File: src/rtl/vdot_unit.sv
// ============================================================================
// Module   : vdot_unit
// Brief    : Sequential signed vector dot-product engine, one lane per clock,
//            with a saturated W-bit result and an overflow flag.
// Revision : 1.0
// ============================================================================
`default_nettype none

module vdot_unit #(
    parameter int LANES = 16,
    parameter int W     = 16
) (
    input  logic                 Clk1,
    input  logic                 Reset,
    input  logic                 Start,
    input  logic [LANES*W-1:0]   VecA,
    input  logic [LANES*W-1:0]   VecB,
    output logic                 Busy,
    output logic                 Done,
    output logic [W-1:0]         Result,
    output logic                 V
);

    localparam int LW   = (LANES > 1) ? $clog2(LANES) : 1;
    localparam int ACCW = 2 * W + LW;
    localparam logic [LW-1:0] C_LAST = LW'(LANES - 1);

    typedef enum logic [1:0] {
        S_IDLE = 2'd0,
        S_MAC  = 2'd1,
        S_DONE = 2'd2
    } state_t;

    state_t r_state;
    state_t w_next;
    logic   w_accept;
    logic   w_last;

    logic signed [W-1:0] r_a [LANES];
    logic signed [W-1:0] r_b [LANES];
    logic [LW-1:0]       r_lane;
    logic [ACCW-1:0]     r_acc;

    logic signed [W-1:0]   w_a;
    logic signed [W-1:0]   w_b;
    logic signed [2*W-1:0] w_prod;
    logic [ACCW-1:0]       w_sum;
    logic                  w_pos_ovf;
    logic                  w_neg_ovf;

    // ------------------------------------------------------------------
    // Control FSM
    // ------------------------------------------------------------------
    always_ff @(posedge Clk1 or posedge Reset) begin
        if (Reset) begin
            r_state <= S_IDLE;
        end else begin
            r_state <= w_next;
        end
    end

    always_comb begin
        w_next   = r_state;
        w_accept = 1'b0;
        w_last   = 1'b0;
        case (r_state)
            S_IDLE: begin
                if (Start) begin
                    w_accept = 1'b1;
                    w_next   = S_MAC;
                end
            end
            S_MAC: begin
                if (r_lane == C_LAST) begin
                    w_last = 1'b1;
                    w_next = S_DONE;
                end
            end
            S_DONE: begin
                // Start in the Done cycle chains straight into the next op.
                if (Start) begin
                    w_accept = 1'b1;
                    w_next   = S_MAC;
                end else begin
                    w_next = S_IDLE;
                end
            end
            default: w_next = S_IDLE;
        endcase
    end

    assign Busy = (r_state == S_MAC);
    assign Done = (r_state == S_DONE);

    // ------------------------------------------------------------------
    // Multiply-accumulate datapath
    // ------------------------------------------------------------------
    assign w_a    = r_a[r_lane];
    assign w_b    = r_b[r_lane];
    assign w_prod = w_a * w_b;
    assign w_sum  = r_acc + {{LW{w_prod[2*W-1]}}, w_prod};

    // Fits in W-bit signed only if bits [ACCW-1:W-1] are all equal.
    assign w_pos_ovf = ~w_sum[ACCW-1] &  (|w_sum[ACCW-2:W-1]);
    assign w_neg_ovf =  w_sum[ACCW-1] & ~(&w_sum[ACCW-2:W-1]);

    always_ff @(posedge Clk1 or posedge Reset) begin
        if (Reset) begin
            for (int i = 0; i < LANES; i++) begin
                r_a[i] <= '0;
                r_b[i] <= '0;
            end
            r_lane <= '0;
            r_acc  <= '0;
            Result <= '0;
            V      <= 1'b0;
        end else if (w_accept) begin
            for (int i = 0; i < LANES; i++) begin
                r_a[i] <= VecA[i*W +: W];
                r_b[i] <= VecB[i*W +: W];
            end
            r_lane <= '0;
            r_acc  <= '0;
        end else if (r_state == S_MAC) begin
            r_acc  <= w_sum;
            r_lane <= r_lane + 1'b1;
            if (w_last) begin
                if (w_pos_ovf) begin
                    Result <= {1'b0, {(W-1){1'b1}}};
                    V      <= 1'b1;
                end else if (w_neg_ovf) begin
                    Result <= {1'b1, {(W-1){1'b0}}};
                    V      <= 1'b1;
                end else begin
                    Result <= w_sum[W-1:0];
                    V      <= 1'b0;
                end
            end
        end
    end

endmodule

`default_nettype wire

File: config.mk
export PLATFORM = ihp-sg13g2
export DESIGN_NAME = vdot_unit
export DESIGN_NICKNAME = d
export VERILOG_FILES = /design/src/rtl/vdot_unit.sv
export SDC_FILE = /design/constraint.sdc
export NUM_CORES = 2
export LEC_CHECK = 0
export ABC_CLOCK_PERIOD_IN_PS = 29000
export BUFFER_PORTS_ARGS = -buffer_cell sg13g2_buf_2
export CORE_MARGIN = 25
export CORE_UTILIZATION = 55
export DETAILED_ROUTE_END_ITERATION = 6
export PLACE_DENSITY_LB_ADDON = 0.05
export SYNTH_ARGS = -nofsm -noshare
export SYNTH_HDL_FRONTEND = slang
export SYNTH_SLANG_ARGS = --single-unit
File: constraint.sdc
create_clock -name Clk1 -period 29 [get_ports Clk1]
set_input_delay 7.25 -clock Clk1 [delete_from_list [all_inputs] [get_ports Clk1]]
set_output_delay 7.25 -clock Clk1 [all_outputs]
set_load 0.01 [all_outputs]
Word level (Yosys, flattened, before mapping)
Index checks and enable logic that the tools add are counted.

cells by class
  $add $sub $neg = 2
  $mul = 1
  $lt $le $gt $ge = 1
  eq/ne operators = 5
  muxes and demuxes = 22
  bitwise logic cells = 6
  reductions and logical operators = 7

operators by type and width
  kind                                                                      number
  16-bit binary-select mux with 4-bit select                                2
  16-bit two-way mux                                                        6
  36-bit two-way mux                                                        2
  36-bit adder                                                              1
  16-bit by 16-bit multiplier with 32-bit output                            1
  20-bit AND reduction                                                      1
  20-bit OR reduction                                                       1
  4-bit two-way mux                                                         2
  1-bit two-way mux                                                         7
  2-bit one-hot mux with 3 select lines                                     1
  5-bit greater-or-equal comparator (second input constant)                 1
  4-bit inverter with 5-bit output                                          1
  4-bit by 1-bit adder with 4-bit output (second input constant)            1
  4-bit equality test (second input constant)                               1
  2-bit two-way mux                                                         2
  1-bit inverter                                                            3
  3-bit AND reduction                                                       1
  1-bit bitwise AND                                                         2
  2-bit by 1-bit equality test with 1-bit output (second input constant)    1
  2-bit equality test (second input constant)                               1
  2-bit zero test                                                           1
  2-bit by 1-bit inequality test with 1-bit output (second input constant)  1
  2-bit inequality test (second input constant)                             1
  2-bit AND reduction                                                       1
  2 further kinds                                                           2

word-level totals
  bits in registers = 571
  input bits = 515
  output and inout bits = 19
  logic and storage cells = 81

Logic depth before layout (Yosys ltp)
  word-level depth = 11
  depth in mapped cells = 58
  depth with buffers taken out = 38

Least setup slack after synthesis
No wires, ideal clock.

  path type = input to register
  start point = input Start
  end point = register r_b[150] in the netlist's numbering
  library setup time = 0.122 ns
  data arrival time = 8.079 ns
  required time = 28.878 ns
  setup slack = 20.799 ns
  stages on the path = 6
  buffers on the path = 4
  cells stage by stage = nand2b_1 > buf_1 > buf_1 > buf_1 > buf_1 > mux2_1

on the way
  longest elaborated chain between the ends = 2

RTL lines
  item                           RTL line  RTL
  start, declared                15        input logic Start,
  1-bit two-way mux              68, 81
  1-bit two-way mux              --
  end signal, assigned by index  120       r_b[i] <= VecB[i*W +: W];
  end, declared                  40        logic signed [W-1:0] r_b [LANES];

Every way passes these cells.
A chain may end at the register's enable or synchronous reset.

Worst setup path in the final report
  start point = register r_lane[0]
  end point = register Result[2]

on the way
  longest elaborated chain between the ends = 11
  elaborated cells on any way between the ends = 21
  classes of those cells = 1 x add/sub; 1 x mul; 1 x eq/ne; 10 x mux; 5 x bitwise; 3 x reduce/logical

RTL lines
  item                                                           RTL line  RTL
  start, declared                                                41        logic [LW-1:0] r_lane;
  start signal, assigned                                         126       r_lane <= r_lane + 1'b1;
  4-bit inverter with 5-bit output (not written as such)         98, 99
  16-bit binary-select mux with 4-bit select (on tied branches)  98, 99
  16-bit two-way mux (on tied branches) (2 in a row)             98, 99
  16-bit by 16-bit multiplier with 32-bit output                 100       assign w_prod = w_a * w_b;
  36-bit adder                                                   101       assign w_sum = r_acc + {{LW{w_prod[2*W-1]}}, w_prod};
  20-bit AND reduction                                           105       assign w_neg_ovf = w_sum[ACCW-1] & ~(&w_sum[ACCW-2:W-1]);
  1-bit inverter                                                 105
  1-bit bitwise AND                                              105
  16-bit two-way mux                                             131       end else if (w_neg_ovf) begin
  16-bit two-way mux                                             128       if (w_pos_ovf) begin
  end signal, assigned                                           129       Result <= {1'b0, {(W-1){1'b1}}};
  end signal, assigned                                           132       Result <= {1'b1, {(W-1){1'b0}}};
  end signal, assigned                                           135       Result <= w_sum[W-1:0];
  end, declared                                                  20        output logic [W-1:0] Result,

Several ways; a longest one is shown, not always the timed one. The select of a mux whose other input is x is not followed.

==> flow_summary.toml <==
[synth]
syn_area_per_cell_um2 = 16.5
synth.cell_area_um2 = 80500
ys_warn_count = 1
syn_nets = 5386
ys_seq_area_frac = 0.348
synth_flop_cell = "dfrbpq_1"
yosysUniqueCellTypes = 39
syn_inst = 4871
ys_ff_latch = 571

[routing]
wl_metal3_mm = 95.2
firstDrtPassIters = 5
wirelength_mm = 207
avgRoutedWirePerCell_um = 38.8
vias = 37700
dr.first_iter.drc_count = 2705
wl_metal2_mm = 99.4
drcViolationCount = 0
wl_metal4_mm = 11.9
via_per_inst = 7.06
antenna_left = 0

[worst_hold_path]
worst_hold_path_type = "reg -> reg"
worstHoldEndpoint = "Result[10]"
hold_path_depth = 2
worstHoldStart = "Result[10]"

[die]
die_y_um = 433
start_util = 0.557
rows = 100
die_x_um = 433
n_tap_cell = 0
die-area_um2 = 187000
io_pins = 534
core_um2 = 144000

[clock_tree]
clockBufferDepth = 3
clk_latency_ns = 0.35
cts_setup_buffers = 0
cts-root-buf = "buf_16"
cts_buffers = 89
clkSinkCount = 571
postCtsHoldBufs = 0
clk_pin_slew_ns = 0.02
cts-htree-levels = 4
ctsResizeCount = 0
cts_tree = "done"

[timing]
drv_fanout = 1
hold_violations = 0
rsz0062_at_grt = "false"
fmaxAchievable_mhz = 107
post-route-period-util = 0.321
relSlewSlack = 0.690
final_max_slew_viol_count = 0
fin_skew_ns = 0.0249
min_period_ns = 9.30
tightest_slew_ns = 0.777
finalSetupViolCount = 0
setup_tns_ns = 0

[final_layout]
diodes = 0
drive_gt1_frac = 0.122
nets = 5850
areaGrowthSynthToFinish_pct = 7.50

[setup_path]
critPathRequiredTime_ns = 29.21
cp-end-kind = "flop"
cp_top_family = "compound AO/OA/AOI/OAI gates"
r2r_end = "Result[2]"
arrival_ns = 9.52
rr_worst_depth = 46
critPathMaxStageDelay_ns = 0.41
cp_slowest_cell = "a22oi_1"
crit_top_cell = "buf_1"
path_buf_inv = 8
crit_fanout = 8
path_class = "reg -> reg"
reg2reg_slack_ns = 19.70
startpoint_type = "flop"
reg2reg_from = "r_lane[0]"

[status]
status = "finished, violations left"
violations = "fanout limit"

[grt]
grt_pass1_wl_mm = 296
grt.total_usage = 0.138
antenna_found_initial = 0
grt_max_degree = 17
overflow = 0
grt_pass1_vias = 38200

[run]
maxCapViolations = 0

[placement]
port_buffers = 533
dp_hpwl_mm = 175
gp_congestion = 0.607
==> cells by family after synthesis <==
| family | share of synthesized area |
|---|---|
| and+or+nand+nor | 0.147 |
| buffers and inverters | 0.0844 |
| DFF | 0.348 |
| xor gates and xnor gates | 0.103 |
| AOI/OAI and AO/OA | 0.127 |
| muxes | 0.192 |
==> through the flow <==
step / area (um^2) / setup WS, ns / hold WS, ns / utilization / instances
5_1_grt: 86500 / 18.82 / 0.321 / 0.599 / 5342
2_1_floorplan: 80500 / 11.96 / 0.267 / - / 4871
3_5_place_dp: 82100 / 19.36 / 0.288 / 0.568 / 5244
6_report: 86500 / 19.70 / 0.297 / 0.599 / 5342
3_3_place_gp: 82100 / 19.40 / 0.278 / 0.568 / 5244
4_1_cts: 86500 / 19.61 / 0.295 / 0.599 / 5342
==> layout by cell type (no fill, tap or decap), types with 28 or more instances in the layout <==
cell type / count
nand3_1: 122
buf_1: 404
buf_16: 98
a221oi_1: 76
nand2_1: 400
nor3_1: 73
or2_1: 46
and2_1: 123
nor2b_1: 68
a22oi_1: 206
inv_1: 111
nor4_1: 34
xnor2_1: 431
nand4_1: 51
o21ai_1: 305
a21o_1: 133
mux2_1: 556
xor2_1: 140
mux4_1: 140
or3_1: 28
buf_2: 533
nor2_1: 296
a21oi_1: 256
dfrbpq_1: 571
nand2b_1: 60
==> sequential cells by signal (all words and copies together) (netlist names) <==
signal,flops
r_a,256
V,1
r_acc,36
r_state,2
r_lane,4
Result,16
r_b,256
==> cell usage after synthesis, types with 49 or more instances <==
cell,instances,area (um^2)
nand2b_1,60,544
a21oi_1,256,2320
nand3_1,122,1110
dfrbpq_1,571,28000
nand4_1,51,555
xnor2_1,431,6260
a21o_1,133,1690
buf_1,334,2420
a22oi_1,206,2230
and2_1,123,1120
a221oi_1,76,1100
o21ai_1,305,2770
inv_1,111,604
nor2_1,296,2150
xor2_1,140,2030
nor2b_1,68,617
mux2_1,556,10100
nand2_1,400,2900
buf_8,49,1160
mux4_1,140,5330
buf_4,69,1000
nor3_1,73,662
buf_2,96,871
==> worst max path at each step <==
| stage | cells past startpoint | startpoint | slack, ns | endpoint |
|---|---|---|---|---|
| finish | 46 | r_lane[0] | 19.70 | Result[2] |
| global route | 46 | r_lane[0] | 18.82 | Result[2] |
| CTS | 48 | r_lane[0] | 19.61 | Result[1] |
| detailed placement | 11 | Reset | 19.36 | r_b[45] |
| global placement | 11 | Reset | 19.40 | r_b[45] |
| floorplan | 1 | Reset | 11.96 | Result[0] |
==> area by class of cell <==
cell class	count	area, um^2
Inverter	112	611
Sequential cell	571	28000
Fill cell	7526	57900
Multi-Input combinational cell	3624	45700
Clock buffer	98	4450
Timing Repair Buffer	937	7770
==> layer usage <==
metal | GRT usage | up-vias | share of wire
Metal3 | 0.231 | 1262 | 0.46
Metal2 | 0.318 | 17900 | 0.48
Metal1 | - | 18500 | -
Metal5 | 0.000969 | - | 0.0032
Metal4 | 0.0105 | 50 | 0.057
==> worst min-delay path: stages (launching register included) <==
cell and delay (ns):
dfrbpq_1 0.17, inv_1 0.03, a22oi_1 0.05
Power is left out: the tool's default activity adds up to more than one toggle a clock period on the data nets, which glitch-free logic cannot reach.
